<file path="config.mk">
export PLATFORM = asap7
export DESIGN_NAME = aer_event_receiver
export DESIGN_NICKNAME = d
export VERILOG_FILES = /design/src/rtl/ebc_rx_pkg.sv /design/src/rtl/sync_fifo_fwft.sv /design/src/rtl/aer_event_receiver.sv
export SDC_FILE = /design/constraint.sdc
export NUM_CORES = 1
export LEC_CHECK = 0
export BUFFER_PORTS_ARGS = -buffer_cell BUFx2_ASAP7_75t_R
export CORE_AREA = 1 1 24.6 20.1
export CORNER = WC
export DETAILED_ROUTE_END_ITERATION = 10
export DIE_AREA = 0 0 25.6 21.1
export PLACE_DENSITY = 0.66
export SLEW_MARGIN = 20
export SYNTH_ARGS = -nofsm -noshare
export SYNTH_HDL_FRONTEND = slang
export SYNTH_SLANG_ARGS = --single-unit
</file>
<file path="constraint.sdc">
# times in ps, capacitances in fF
create_clock -name clk_i -period 580 [get_ports clk_i]
set_input_delay 29 -clock clk_i [delete_from_list [all_inputs] [get_ports clk_i]]
set_output_delay 29 -clock clk_i [all_outputs]
set_load 1 [all_outputs]
</file>
<file path="src/rtl/ebc_rx_pkg.sv">
// Shared types for the address-event receiver: word type tags, handshake FSM states and the
// default-configuration event word layout.
package ebc_rx_pkg;

  typedef enum logic [1:0] {
    EVT_NONE = 2'd0,
    EVT_PIX  = 2'd1,
    EVT_WRAP = 2'd2
  } evt_type_e;

  typedef enum logic [1:0] {
    IDLE,
    ACK,
    WAIT_LOW
  } rx_state_e;

  localparam int DROP_CNT_W = 16;

  // Field widths of the default 16x16 array with a 16-bit timestamp
  localparam int DEF_TS_W = 16;
  localparam int DEF_Y_W  = 4;
  localparam int DEF_X_W  = 4;

  typedef struct packed {
    evt_type_e           typ;
    logic [DEF_TS_W-1:0] ts;
    logic [DEF_Y_W-1:0]  y;
    logic [DEF_X_W-1:0]  x;
  } evt_word_t;

endpackage

</file>
<file path="src/rtl/sync_fifo_fwft.sv">
// First-word-fall-through synchronous FIFO: the head entry is presented on data_o while not empty.
module sync_fifo_fwft #(
  parameter  int WIDTH = 8,
  parameter  int DEPTH = 8,
  localparam int AW    = $clog2(DEPTH),
  localparam int LW    = AW + 1
) (
  input  logic             clk_i,
  input  logic             reset_i,
  input  logic             push_i,
  input  logic [WIDTH-1:0] data_i,
  input  logic             pop_i,
  output logic [WIDTH-1:0] data_o,
  output logic             full_o,
  output logic             empty_o,
  output logic [LW-1:0]    level_o
);

  logic [WIDTH-1:0] mem_q [DEPTH];
  logic [AW-1:0]    wr_ptr_q, wr_ptr_d;
  logic [AW-1:0]    rd_ptr_q, rd_ptr_d;
  logic [LW-1:0]    cnt_q, cnt_d;
  logic             do_push, do_pop;

  assign full_o  = (cnt_q == LW'(DEPTH));
  assign empty_o = (cnt_q == '0);
  assign level_o = cnt_q;
  assign data_o  = empty_o ? '0 : mem_q[rd_ptr_q];

  // A push into a full FIFO is refused even when a pop happens in the same cycle
  assign do_push = push_i & ~full_o;
  assign do_pop  = pop_i & ~empty_o;

  always_comb begin
    wr_ptr_d = wr_ptr_q;
    rd_ptr_d = rd_ptr_q;
    cnt_d    = cnt_q;
    if (do_push) wr_ptr_d = wr_ptr_q + AW'(1);
    if (do_pop)  rd_ptr_d = rd_ptr_q + AW'(1);
    case ({do_push, do_pop})
      2'b10:   cnt_d = cnt_q + LW'(1);
      2'b01:   cnt_d = cnt_q - LW'(1);
      default: cnt_d = cnt_q;
    endcase
  end

  always_ff @(posedge clk_i) begin
    if (reset_i) begin
      wr_ptr_q <= '0;
      rd_ptr_q <= '0;
      cnt_q    <= '0;
    end else begin
      wr_ptr_q <= wr_ptr_d;
      rd_ptr_q <= rd_ptr_d;
      cnt_q    <= cnt_d;
    end
  end

  always_ff @(posedge clk_i) begin
    if (do_push) mem_q[wr_ptr_q] <= data_i;
  end

endmodule

</file>
<file path="src/rtl/aer_event_receiver.sv">
// Receiver end of the arbiter address-event handshake: captures (x,y), acknowledges with a
// 4-phase handshake, timestamps, buffers and streams words; inserts a marker on timestamp wrap.
module aer_event_receiver
  import ebc_rx_pkg::*;
#(
  parameter  int ROWS         = 16,
  parameter  int COLS         = 16,
  parameter  int TS_W         = 16,
  parameter  int FIFO_DEPTH   = 8,
  parameter  bit DROP_ON_FULL = 1'b0,
  localparam int Y_W          = $clog2(ROWS),
  localparam int X_W          = $clog2(COLS),
  localparam int WORD_W       = 2 + TS_W + Y_W + X_W,
  localparam int LVL_W        = $clog2(FIFO_DEPTH) + 1
) (
  input  logic                  clk_i,
  input  logic                  reset_i,
  input  logic                  active_i,
  input  logic [X_W-1:0]        x_add_i,
  input  logic [Y_W-1:0]        y_add_i,
  output logic                  ack_o,
  output logic                  evt_valid_o,
  input  logic                  evt_ready_i,
  output logic [WORD_W-1:0]     evt_data_o,
  output logic [LVL_W-1:0]      fifo_level_o,
  output logic                  overflow_o,
  output logic [DROP_CNT_W-1:0] drop_count_o
);

  typedef struct packed {
    evt_type_e       typ;
    logic [TS_W-1:0] ts;
    logic [Y_W-1:0]  y;
    logic [X_W-1:0]  x;
  } word_t;

  function automatic logic [DROP_CNT_W-1:0] sat_inc(input logic [DROP_CNT_W-1:0] v);
    return (&v) ? v : v + DROP_CNT_W'(1);
  endfunction

  rx_state_e             state_q;
  logic                  ack_q;
  logic [TS_W-1:0]       ts_q, ts_d;
  logic                  wrap_pend_q, wrap_pend_d;
  logic                  overflow_q, overflow_d;
  logic [DROP_CNT_W-1:0] drop_cnt_q, drop_cnt_d;

  logic                  fifo_full, fifo_empty, fifo_push, fifo_pop;
  logic                  marker_push, accept, evt_push, evt_drop;
  word_t                 push_word;

  // The marker owns the push port whenever one is pending, so accepting waits for it
  always_comb begin
    marker_push = wrap_pend_q & ~fifo_full;
    accept      = (state_q == IDLE) & active_i & ~wrap_pend_q & (~fifo_full | DROP_ON_FULL);
    evt_push    = accept & ~fifo_full;
    evt_drop    = accept & fifo_full;
    fifo_push   = marker_push | evt_push;
    fifo_pop    = ~fifo_empty & evt_ready_i;

    push_word = '0;
    if (marker_push) begin
      push_word.typ = EVT_WRAP;
    end else begin
      push_word.typ = EVT_PIX;
      push_word.ts  = ts_q;
      push_word.y   = y_add_i;
      push_word.x   = x_add_i;
    end
  end

  always_comb begin
    ts_d        = ts_q + TS_W'(1);
    wrap_pend_d = (&ts_q) | (wrap_pend_q & ~marker_push);
    overflow_d  = overflow_q | evt_drop;
    drop_cnt_d  = evt_drop ? sat_inc(drop_cnt_q) : drop_cnt_q;
  end

  always_ff @(posedge clk_i) begin
    if (reset_i) begin
      ts_q        <= '0;
      wrap_pend_q <= 1'b0;
      overflow_q  <= 1'b0;
      drop_cnt_q  <= '0;
    end else begin
      ts_q        <= ts_d;
      wrap_pend_q <= wrap_pend_d;
      overflow_q  <= overflow_d;
      drop_cnt_q  <= drop_cnt_d;
    end
  end

  // Handshake FSM; ack is registered and high only during the ACK cycle
  always_ff @(posedge clk_i) begin
    if (reset_i) begin
      state_q <= IDLE;
      ack_q   <= 1'b0;
    end else begin
      ack_q <= 1'b0;
      case (state_q)
        IDLE: begin
          if (accept) begin
            state_q <= ACK;
            ack_q   <= 1'b1;
          end
        end
        ACK:      state_q <= WAIT_LOW;
        WAIT_LOW: if (!active_i) state_q <= IDLE;
        default:  state_q <= IDLE;
      endcase
    end
  end

  sync_fifo_fwft #(
    .WIDTH (WORD_W),
    .DEPTH (FIFO_DEPTH)
  ) u_fifo (
    .clk_i   (clk_i),
    .reset_i (reset_i),
    .push_i  (fifo_push),
    .data_i  (push_word),
    .pop_i   (fifo_pop),
    .data_o  (evt_data_o),
    .full_o  (fifo_full),
    .empty_o (fifo_empty),
    .level_o (fifo_level_o)
  );

  assign ack_o        = ack_q;
  assign evt_valid_o  = ~fifo_empty;
  assign overflow_o   = overflow_q;
  assign drop_count_o = drop_cnt_q;

endmodule

</file>
==> impl_metrics.prom, run 1 <==
# TYPE chip_impl_metric gauge
chip_impl_metric{name="drt_pass1_iterations",unit=""} 4
chip_impl_metric{name="detail_route_m3_wl",unit="um"} 2050
chip_impl_info{name="rsz0062_at_grt",value="no"} 1
chip_impl_metric{name="setup_total_negative_slack",unit="ps"} 0
chip_impl_metric{name="cp.arrival",unit="ps"} 547
chip_impl_metric{name="cts-buffers-inserted",unit=""} 16
chip_impl_metric{name="wl_m4",unit="um"} 472
chip_impl_metric{name="drt_first_iter_violations",unit=""} 301
chip_impl_metric{name="synth-seq-cells",unit=""} 241
chip_impl_metric{name="drive_above_1_share",unit="%"} 25.7
chip_impl_metric{name="postSynthCellCount",unit=""} 1396
chip_impl_metric{name="timing.critical_path.required",unit="ps"} 551
chip_impl_metric{name="count_of_antenna_diodes_in_the_layout",unit=""} 0
chip_impl_metric{name="grt_remaining_overflow",unit=""} 0
chip_impl_metric{name="leakage",unit="nW"} 2320
chip_impl_metric{name="fin_crit_sh",unit="%"} 99.3
chip_impl_metric{name="finalSetupViolations",unit=""} 0
chip_impl_metric{name="sw_frac_of_total",unit="%"} 30.6
chip_impl_metric{name="first_global_vias",unit=""} 11400
chip_impl_metric{name="routabilityCongestion",unit=""} 0.575
chip_impl_metric{name="min_period",unit="ps"} 576
chip_impl_info{name="criticalPathCategory",value="reg2out"} 1
chip_impl_info{name="worst_r2r_startpoint",value="u_fifo.level_o[3]"} 1
chip_impl_metric{name="fillers",unit=""} 2174
chip_impl_metric{name="final-instance-count-excl-fill",unit=""} 1537
chip_impl_info{name="layout.cells.most_common",value="DFFHQNx1"} 1
chip_impl_metric{name="port_buffers",unit=""} 43
chip_impl_metric{name="cap_violations",unit=""} 0
chip_impl_metric{name="synthesis.yosys.warnings",unit=""} 1
chip_impl_metric{name="power.share.sequential",unit="%"} 44.6
chip_impl_metric{name="path_max_fanout",unit=""} 50
chip_impl_metric{name="pin_count_of_the_biggest_net_entering_global_routing",unit=""} 80
chip_impl_metric{name="clk_transition_reported_paths",unit="ps"} 23
chip_impl_metric{name="global_route.usage.total",unit="%"} 9.24
chip_impl_metric{name="die_w",unit="um"} 25.6
chip_impl_metric{name="cellPowerDensity",unit="nW/um^2"} 6590
chip_impl_metric{name="fmax",unit="GHz"} 1.74
chip_impl_metric{name="fin_worst_skew",unit="ps"} 10.3
chip_impl_metric{name="area_growth_syn_to_layout",unit="%"} 4.97
chip_impl_metric{name="max_vdd_drop",unit="mV"} 2.07
chip_impl_metric{name="insertion_delay_of_the_later_clocked_pin_in_the_worst_skew_pair",unit="ps"} 120
chip_impl_metric{name="avgSynthCellArea",unit="um^2"} 0.126
chip_impl_metric{name="dpl.cell_count",unit=""} 1486
chip_impl_metric{name="wl_m2",unit="um"} 1700
chip_impl_metric{name="design_power_total",unit="mW"} 1.21
chip_impl_metric{name="wl_per_cell",unit="um"} 2.79
chip_impl_metric{name="hpwlAfterDp",unit="um"} 2700
chip_impl_metric{name="final_max_slew_viol_count",unit=""} 0
chip_impl_metric{name="global_route_wire_length_before_repair",unit="um"} 6390
chip_impl_metric{name="ys_seq_area_share",unit="%"} 40.1
chip_impl_info{name="end_kind",value="output port"} 1
chip_impl_metric{name="nNetsFinal",unit=""} 1403
chip_impl_metric{name="placed_inst_area",unit="um^2"} 175
chip_impl_metric{name="net_sw_power",unit="mW"} 0.371
chip_impl_info{name="holdCritPathClass",value="in2reg"} 1
chip_impl_metric{name="core_footprint",unit="um^2"} 445
chip_impl_metric{name="slew_headroom",unit="%"} 24.8
chip_impl_info{name="most_common_flop_cell_mapped_by_yosys",value="DFFHQNx1"} 1
chip_impl_metric{name="comb_power_share",unit="%"} 30.5
chip_impl_info{name="outcome",value="completed"} 1
chip_impl_metric{name="synth_async_sr_flop_share",unit="%"} 0
chip_impl_info{name="cts_root_buffer",value="BUFx8"} 1
chip_impl_metric{name="drcViolationCount",unit=""} 0
chip_impl_metric{name="clock_sink_count",unit=""} 241
chip_impl_metric{name="clockBufferDepth",unit=""} 3
chip_impl_metric{name="initial_cell_density_of_the_core",unit="%"} 39.4
chip_impl_metric{name="synthDistinctLibCells",unit=""} 42
chip_impl_metric{name="cts_htree_levels",unit=""} 1
chip_impl_metric{name="cell_internal_pwr",unit="mW"} 0.840
chip_impl_metric{name="fin_area",unit="um^2"} 184
chip_impl_info{name="cts_tree",value="built"} 1
chip_impl_metric{name="clock_network_power_share",unit="%"} 25.0
chip_impl_metric{name="vias",unit=""} 13000
chip_impl_metric{name="antenna_violating_nets_post_route",unit=""} 0
chip_impl_metric{name="floorplan.die_area",unit="um^2"} 540
chip_impl_info{name="top_library_cells_by_usage_in_the_layout_fill_and_taps_aside",value="238 x DFFHQNx1, 148 x INVx1, 119 x OAI21x1"} 1
chip_impl_info{name="startpoint_type",value="flop"} 1
chip_impl_metric{name="fp.dieH",unit="um"} 21.1
chip_impl_metric{name="vias_per_cell",unit=""} 8.49
chip_impl_metric{name="detail_route.wirelength",unit="um"} 4280
chip_impl_metric{name="final_hold_viol_count",unit=""} 0
chip_impl_metric{name="tightest_slew",unit="ps"} 241
chip_impl_info{name="min-delay-start",value="active_i"} 1
chip_impl_metric{name="ioPinCount",unit=""} 61
chip_impl_metric{name="mappedNetlistArea",unit="um^2"} 175
chip_impl_metric{name="num_rows",unit=""} 70
[per-layer routing]
layer | vias to the layer above | part of all wire, % | track usage, %
M2 | 7279 | 40 | 23.6
M4 | 78 | 11 | 2.00
M1 | 4830 | - | -
M5 | 2 | 1.5 | 1.07
M7 | - | 0 | 0
M3 | 856 | 48 | 18.3
M6 | 0 | 0.023 | 0
[repair_timing]
| action | CTS | global route |
|---|---|---|
| pin swaps | 0 | 0 |
| endpoints found under the hold margin | 71 | 0 |
| hold buffers | 22 | 0 |
| setup endpoints to repair | 21 | 25 |
| gates resized for setup | 6 | 12 |
| setup buffers | 0 | 2 |
[worst paths after layout]
path              slack [ps]  depth (start not counted)                 end
setup / recovery           4                          5      evt_data_o[12]
hold reg to reg           76                          1  u_fifo.mem_q[7][8]
hold / removal             4                          4          state_q[1]
setup reg to reg          38                          7   u_fifo.level_o[1]
[worst max-delay path, cell delays in order (launching register included)]
cell and delay, ps:
DFFHQNx3 136, BUFx10 67, OA211x2 73, OR3x1 53
AND3x1 35, BUFx2 32
[cell type report]
| type | count | area [um^2] | area share [%] |
|---|---|---|---|
| multi-input cells | 839 | 85.8 | 46.6 |
| flip-flops and latches | 241 | 70.3 | 38.2 |
| repair buffers | 124 | 10.1 | 5.49 |
| inverters | 151 | 6.68 | 3.63 |
| clock buffers | 24 | 5.88 | 3.19 |
| well taps | 140 | 4.08 | 2.22 |
| tie cells | 17 | 0.744 | 0.404 |
| clock inverters | 1 | 0.408 | 0.222 |
[power groups by stage]
stage / clock network (mW) / registers (mW) / logic, mW
finish: 0.303 / 0.541 / 0.370
global route: 0.316 / 0.545 / 0.385
CTS: 0.304 / 0.541 / 0.362
detailed placement: 0 / 0.554 / 0.359
global placement: 0 / 0.553 / 0.356
floorplan: 0 / 0.546 / 0.310
[sequential cells by signal, summed over array words and instances (netlist names), named ones only]
signal and count:
ack_o 1, state_q 2, ts_q 16, u_fifo.level_o 4, u_fifo.mem_q 208, u_fifo.rd_ptr_q 3, u_fifo.wr_ptr_q 3, wrap_pend_q 1
[synth_stat cells (all sizes together), types with 3 or more instances]
cell type,number,share of area (%)
OA21,43,2.5
OR4,89,5.2
AND2,25,1.2
AO221,3,0.26
OAI21,119,7.9
OR5,18,1.2
AND5,3,0.20
OR3,62,3.1
AOI21,17,1.1
AND4,58,3.4
NOR2,11,0.55
OA211,107,7.1
AO21,96,4.8
DFFHQN,241,40
INV,151,3.8
NAND2,118,5.9
OR2,9,0.45
AND3,40,2.0
BUF,164,7.2
NAND3,3,0.27
XNOR2,3,0.28
[stage by stage]
stage / hold WS, ps / utilization [%] / worst slack, ps
2_1_floorplan: 55.3 / - / 8.68
3_3_place_gp: 75.7 / 39.4 / 57.5
3_5_place_dp: 76.7 / 39.4 / 52.2
4_1_cts: 2.14 / 41.2 / -13.8
5_1_grt: 0.336 / 41.4 / 3.44
6_report: 3.78 / 41.4 / 3.81
[kinds of logic (layout without fill, tap and decap cells)]
| group | Yosys count | after routing | share of synthesized area (%) |
|---|---|---|---|
| AND/OR/NAND/NOR | 438 | 438 | 23.7 |
| other | 1 | 17 | 0.0249 |
| buffers and inverters | 315 | 300 | 11.0 |
| flip-flops | 241 | 241 | 40.1 |
| XOR/XNOR | 5 | 5 | 0.466 |
| AO/OA/AOI/OAI | 395 | 395 | 24.6 |
| adder cells (fa/ha/maj) | 1 | 1 | 0.116 |
Power figures use the tool's default switching activity.
==> inputs of run 2 (changes only) <==
- BUFFER_PORTS_ARGS: -buffer_cell BUFx2_ASAP7_75t_R -> -buffer_cell BUFx4_ASAP7_75t_R
- CTS_CLUSTER_SIZE: default -> 10
==> run 2 against run 1 <==
Compared with the run above:
- die area unchanged
- flip-flop and latch count is the same
- combinational power up 7.6%
- sequential share of layout area decreased by 1.2 points
- critical path type unchanged
- largest cell class unchanged
- utilization up 1.4 points
- critical path depth is the same
- highest routed layer is now M5
- hold slack worse by 1.0 ps
- cell count increased by 1.2%
- worst setup slack got worse by 0.28 ps
==> impl_metrics.prom, run 2 (synthesized netlist as in run 1, its figures left out) <==
# TYPE chip_impl_metric gauge
chip_impl_info{name="outcome",value="completed"} 1
chip_impl_metric{name="leakage",unit="nW"} 2480
chip_impl_metric{name="min_period",unit="ps"} 576
chip_impl_metric{name="fin_ws",unit="ps"} 3.53
chip_impl_metric{name="cap_violations",unit=""} 0
chip_impl_metric{name="insertion_delay_of_the_later_clocked_pin_in_the_worst_skew_pair",unit="ps"} 138
chip_impl_metric{name="fmax",unit="GHz"} 1.73
chip_impl_metric{name="pin_count_of_the_biggest_net_entering_global_routing",unit=""} 67
chip_impl_info{name="rsz0062_at_grt",value="yes"} 1
chip_impl_info{name="holdCritPathClass",value="in2reg"} 1
chip_impl_metric{name="critical_path.max_stage_delay",unit="ps"} 99
chip_impl_metric{name="clk_transition_reported_paths",unit="ps"} 17
chip_impl_metric{name="initial_cell_density_of_the_core",unit="%"} 39.4
chip_impl_metric{name="max_vdd_drop",unit="mV"} 3.37
chip_impl_metric{name="fin_area",unit="um^2"} 190
chip_impl_metric{name="vias",unit=""} 13000
chip_impl_metric{name="largest_register_ff_count",unit=""} 208
chip_impl_metric{name="design_power_total",unit="mW"} 1.36
chip_impl_metric{name="global_route_wire_length_before_repair",unit="um"} 6280
chip_impl_metric{name="drt_pass1_iterations",unit=""} 4
chip_impl_metric{name="drt_first_iter_violations",unit=""} 326
chip_impl_metric{name="ioPinCount",unit=""} 61
chip_impl_info{name="end_kind",value="output port"} 1
chip_impl_metric{name="routabilityCongestion",unit=""} 0.560
chip_impl_info{name="startpoint_type",value="flop"} 1
chip_impl_metric{name="floorplan.die_area",unit="um^2"} 540
chip_impl_metric{name="cp.arrival",unit="ps"} 547
chip_impl_metric{name="final_hold_viol_count",unit=""} 0
chip_impl_metric{name="detail_route.wirelength",unit="um"} 4210
chip_impl_metric{name="vias_per_cell",unit=""} 8.38
chip_impl_metric{name="tightest_slew",unit="ps"} 226
chip_impl_metric{name="drcViolationCount",unit=""} 0
chip_impl_metric{name="setup_total_negative_slack",unit="ps"} 0
chip_impl_metric{name="fp.dieH",unit="um"} 21.1
chip_impl_info{name="largest-register",value="u_fifo.mem_q"} 1
chip_impl_metric{name="placement_setup_slack",unit="ps"} 52.0
chip_impl_metric{name="antenna_violating_nets_post_route",unit=""} 0
chip_impl_metric{name="fin_crit_sh",unit="%"} 99.4
chip_impl_metric{name="timing.hold.ws",unit="ps"} 2.74
chip_impl_info{name="critical_path.slowest_cell",value="DFFHQNx2"} 1
chip_impl_info{name="layout.cells.most_common",value="DFFHQNx1"} 1
chip_impl_info{name="path_cells",value="BUFx6f, OA211x2, OR3x1, OA211x2, BUFx4"} 1
chip_impl_metric{name="final-instance-count-excl-fill",unit=""} 1556
chip_impl_metric{name="nNetsFinal",unit=""} 1419
chip_impl_metric{name="area_growth_syn_to_layout",unit="%"} 8.48
chip_impl_metric{name="clock_sink_count",unit=""} 241
chip_impl_metric{name="drive_above_1_share",unit="%"} 26.8
chip_impl_metric{name="cts-buffers-inserted",unit=""} 28
chip_impl_info{name="cts_root_buffer",value="BUFx8"} 1
chip_impl_metric{name="placed_inst_area",unit="um^2"} 177
chip_impl_metric{name="first_global_vias",unit=""} 11200
chip_impl_metric{name="count_of_antenna_diodes_in_the_layout",unit=""} 0
chip_impl_metric{name="num_rows",unit=""} 70
chip_impl_metric{name="final_max_slew_viol_count",unit=""} 0
chip_impl_metric{name="finalSetupViolations",unit=""} 0
chip_impl_metric{name="timing.critical_path.required",unit="ps"} 551
chip_impl_metric{name="hpwlAfterDp",unit="um"} 2620
chip_impl_metric{name="global_route.usage.total",unit="%"} 9.05
chip_impl_metric{name="post_layout_util",unit="%"} 42.7
chip_impl_info{name="timing.critical_path.mode_cell",value="OA211x2"} 1
chip_impl_metric{name="port_buffers",unit=""} 43
chip_impl_metric{name="wl_per_cell",unit="um"} 2.70
chip_impl_metric{name="die_w",unit="um"} 25.6
chip_impl_metric{name="path_max_fanout",unit=""} 61
chip_impl_metric{name="grt_remaining_overflow",unit=""} 0
chip_impl_metric{name="cts_htree_levels",unit=""} 1
chip_impl_metric{name="fin_worst_skew",unit="ps"} 15.7
chip_impl_metric{name="cellPowerDensity",unit="nW/um^2"} 7170
chip_impl_info{name="criticalPathCategory",value="reg2out"} 1
chip_impl_info{name="top_library_cells_by_usage_in_the_layout_fill_and_taps_aside",value="238 x DFFHQNx1, 148 x INVx1, 119 x OAI21x1"} 1
chip_impl_info{name="cts_tree",value="built"} 1
chip_impl_metric{name="core_footprint",unit="um^2"} 445
chip_impl_metric{name="critical_path_buf_inv_count",unit=""} 2
chip_impl_metric{name="dpl.cell_count",unit=""} 1484
chip_impl_metric{name="clockBufferDepth",unit=""} 3
chip_impl_info{name="critical-path-top-delay-family",value="compound AO/OA/AOI/OAI gates"} 1
chip_impl_metric{name="slew_headroom",unit="%"} 29.3
chip_impl_metric{name="fillers",unit=""} 2125
-- run 2: tightest hold or removal path: cells and delay by family --
| family | cells | cell delay, ps |
|---|---|---|
| AOI/OAI and AO/OA | 1 | 32 |
| and+or+nand+nor | 1 | 34 |
| buffers and inverters | 2 | 62 |
-- run 2: final timing paths --
check                       from             endpoint  slack (ps)  cells after the start
min reg2reg  u_fifo.mem_q[7][22]  u_fifo.mem_q[7][22]          76                      1
max reg2reg    u_fifo.level_o[3]  u_fifo.mem_q[6][11]          43                      6
min                   x_add_i[0]   u_fifo.mem_q[7][0]           3                      4
max                         flop       evt_data_o[25]           4                      5
-- run 2: cell type report --
type | instances | area [um^2] | area share [%]
Clock buffer | 39 | 9.59 | 5.04
Clock inverter | 1 | 0.321 | 0.169
Inverter | 151 | 6.65 | 3.50
Multi-Input combinational cell | 839 | 85.8 | 45.1
Sequential cell | 241 | 70.3 | 37.0
Tap cell | 140 | 4.08 | 2.15
Tie cell | 17 | 0.744 | 0.391
Timing Repair Buffer | 128 | 12.6 | 6.65
-- run 2: repair_timing --
action / CTS / global route
pin swaps: 0 / 2
hold buffers: 24 / 0
setup buffers: 1 / 3
cloned: 0 / 2
endpoints found under the setup margin: 26 / 22
resized for setup: 14 / 9
endpoints found under the hold margin: 72 / 0
-- run 2: where the power goes --
group | switching, mW | leakage (nW) | internal [mW] | total (mW)
clock | 0.156 | 205 | 0.268 | 0.424
sequential | 0.0431 | 703 | 0.497 | 0.541
combinational | 0.192 | 1580 | 0.205 | 0.398
total | 0.391 | 2480 | 0.971 | 1.36
-- run 2: layer usage --
metal  wire [um]  global-route usage (%)  up-vias
M1             -                       -     4865
M2          1700                    23.9     7170
M3          1960                    17.2      897
M4           468                    1.76      106
M5            86                    1.25        0
M6             0                       0        0
M7             0                       0        -
==> inputs of run 3 (changes only) <==
- CORE_AREA: 1 1 24.6 20.1 -> 1 1 13.7 26.4
- DIE_AREA: 0 0 25.6 21.1 -> 0 0 14.7 27.4
- PLACE_DENSITY: 0.66 -> 0.83
==> run 3 against run 2 <==
Compared with the run above:
- critical endpoint is now evt_data_o[10]
- first-iteration DRC count rose by 13%
- cell count rose by 3.7%
- worst setup slack got worse by 11 ps
- the flow now finishes with violations (negative setup slack)
==> impl_metrics.prom, run 3 (synthesized netlist as in run 1, its figures left out) <==
# TYPE chip_impl_metric gauge
chip_impl_info{name="cts_root_buffer",value="BUFx8"} 1
chip_impl_info{name="top_library_cells_by_usage_in_the_layout_fill_and_taps_aside",value="238 x DFFHQNx1, 149 x INVx1, 119 x OAI21x1"} 1
chip_impl_metric{name="leakage",unit="nW"} 2500
chip_impl_info{name="startpoint_type",value="flop"} 1
chip_impl_metric{name="first_global_vias",unit=""} 11900
chip_impl_metric{name="timing.critical_path.required",unit="ps"} 551
chip_impl_metric{name="fp.dieH",unit="um"} 27.4
chip_impl_info{name="rsz0062_at_grt",value="yes"} 1
chip_impl_metric{name="ioPinCount",unit=""} 61
chip_impl_metric{name="core_footprint",unit="um^2"} 317
chip_impl_info{name="largest-register",value="u_fifo.mem_q"} 1
chip_impl_metric{name="fin_worst_skew",unit="ps"} 14.9
chip_impl_info{name="cts_tree",value="built"} 1
chip_impl_metric{name="grt_use_m4",unit="%"} 1.91
chip_impl_metric{name="drt_first_iter_violations",unit=""} 367
chip_impl_metric{name="min_period",unit="ps"} 588
chip_impl_metric{name="cp.arrival",unit="ps"} 559
chip_impl_metric{name="insertion_delay_of_the_later_clocked_pin_in_the_worst_skew_pair",unit="ps"} 139
chip_impl_metric{name="drive_above_1_share",unit="%"} 27.3
chip_impl_metric{name="design_power_total",unit="mW"} 1.37
chip_impl_metric{name="final_hold_viol_count",unit=""} 0
chip_impl_metric{name="count_of_antenna_diodes_in_the_layout",unit=""} 0
chip_impl_metric{name="cap_violations",unit=""} 0
chip_impl_metric{name="cts-buffers-inserted",unit=""} 28
chip_impl_metric{name="clk_transition_reported_paths",unit="ps"} 17
chip_impl_info{name="layout.cells.most_common",value="DFFHQNx1"} 1
chip_impl_metric{name="antenna_violating_nets_post_route",unit=""} 0
chip_impl_metric{name="final_max_slew_viol_count",unit=""} 0
chip_impl_metric{name="slew_headroom",unit="%"} 29.5
chip_impl_metric{name="wl_per_cell",unit="um"} 2.56
chip_impl_metric{name="routabilityCongestion",unit=""} 0.580
chip_impl_metric{name="die_w",unit="um"} 14.7
chip_impl_metric{name="drt_pass1_iterations",unit=""} 5
chip_impl_metric{name="hpwlAfterDp",unit="um"} 2770
chip_impl_info{name="holdCritPathClass",value="in2reg"} 1
chip_impl_metric{name="groute.layer.m2.usage",unit="%"} 22.8
chip_impl_metric{name="rrSetupSlack",unit="ps"} 77
chip_impl_metric{name="floorplan.die_area",unit="um^2"} 403
chip_impl_metric{name="clockBufferDepth",unit=""} 3
chip_impl_metric{name="tightest_slew",unit="ps"} 226
chip_impl_metric{name="drcViolationCount",unit=""} 0
chip_impl_metric{name="grt_remaining_overflow",unit=""} 0
chip_impl_info{name="end_kind",value="output port"} 1
chip_impl_metric{name="initial_cell_density_of_the_core",unit="%"} 55.3
chip_impl_metric{name="cts_htree_levels",unit=""} 1
chip_impl_metric{name="vias_per_cell",unit=""} 8.06
chip_impl_metric{name="vias",unit=""} 13000
chip_impl_metric{name="global_route.usage.m3",unit="%"} 29.7
chip_impl_metric{name="cellPowerDensity",unit="nW/um^2"} 7140
chip_impl_metric{name="setup_total_negative_slack",unit="ps"} -15.1
chip_impl_metric{name="clock_sink_count",unit=""} 241
chip_impl_metric{name="largest_register_ff_count",unit=""} 208
chip_impl_info{name="criticalPathCategory",value="reg2out"} 1
chip_impl_metric{name="pin_count_of_the_biggest_net_entering_global_routing",unit=""} 62
chip_impl_metric{name="finalSetupViolations",unit=""} 5
chip_impl_info{name="grt.busiest_layer",value="M3"} 1
chip_impl_metric{name="global_route.usage.total",unit="%"} 12.2
chip_impl_metric{name="port_buffers",unit=""} 43
chip_impl_metric{name="max_vdd_drop",unit="mV"} 2.28
chip_impl_metric{name="fin_crit_sh",unit="%"} 101
chip_impl_metric{name="area_growth_syn_to_layout",unit="%"} 9.72
chip_impl_metric{name="path_max_fanout",unit=""} 42
chip_impl_info{name="failed_checks",value="negative setup slack"} 1
chip_impl_metric{name="global_route_wire_length_before_repair",unit="um"} 6250
chip_impl_metric{name="nNetsFinal",unit=""} 1429
chip_impl_metric{name="fin_ws",unit="ps"} -7.61
chip_impl_metric{name="num_rows",unit=""} 93
chip_impl_metric{name="fmax",unit="GHz"} 1.70
chip_impl_metric{name="fillers",unit=""} 1557
chip_impl_metric{name="post_layout_util",unit="%"} 60.6
chip_impl_metric{name="detail_route.wirelength",unit="um"} 4130
chip_impl_info{name="outcome",value="finished with violations"} 1
chip_impl_metric{name="placement_setup_slack",unit="ps"} 84.1
-- run 3: cell types whose count changed in the layout (fill, tap and decap cells not counted), sizes merged --
cell | before | now
BUF | 167 | 178
-- run 3: timing repair --
| action | in CTS | in global routing |
|---|---|---|
| cloned | 0 | 1 |
| pin swaps | 0 | 7 |
| setup buffers | 5 | 9 |
| hold endpoints to repair | 72 | 0 |
| setup endpoints to repair | 26 | 23 |
| hold buffers | 26 | 0 |
| gates resized for setup | 11 | 19 |
-- run 3: per-stage QoR --
step                instances  hold WS, ps  instance area, um^2
floorplan                1412         55.3                  176
global placement         1532         71.6                  178
detailed placement       1532         72.7                  178
CTS                      1603         3.76                  191
global route             1613         2.36                  192
finish                   1613         4.66                  192
-- run 3: area by class of cell --
type	count	area [um^2]	share of cell area [%]
tie	17	0.744	0.387
tap	186	5.42	2.82
timing repair buffer	138	13.4	6.97
sequential	241	70.3	36.6
clock buffer	40	9.67	5.02
inverter	151	6.63	3.45
multi-input combinational	839	85.8	44.6
clock inverter	1	0.321	0.167
-- run 3: worst paths after layout --
check	endpoint	cells past startpoint	from
worst max-delay path	evt_data_o[10]	6	flop
worst min-delay path	u_fifo.level_o[0]	4	evt_ready_i
worst max register to register	u_fifo.mem_q[6][13]	6	u_fifo.level_o[1]
worst min register to register	u_fifo.mem_q[5][11]	1	u_fifo.mem_q[5][11]
-- run 3: worst max-delay path: stages (launching register included) --
cell and delay (ps):
DFFHQNx3 116, BUFx4f 45, BUFx10 47, OA211x2 71, OR3x1 46, AND3x1 29
BUFx4 41
-- run 3: where the power goes --
part / total [mW] / switching [mW] / internal (mW)
Clock: 0.426 / 0.156 / 0.270
Combinational: 0.408 / 0.197 / 0.210
Sequential: 0.540 / 0.0422 / 0.497
-- run 3: metal layers --
layer  vias up  wire, um
M3         880      2390
M7           -         0
M2        7115      1160
M1        4886         -
M6           0         0
M5           0       147
M4         126       426
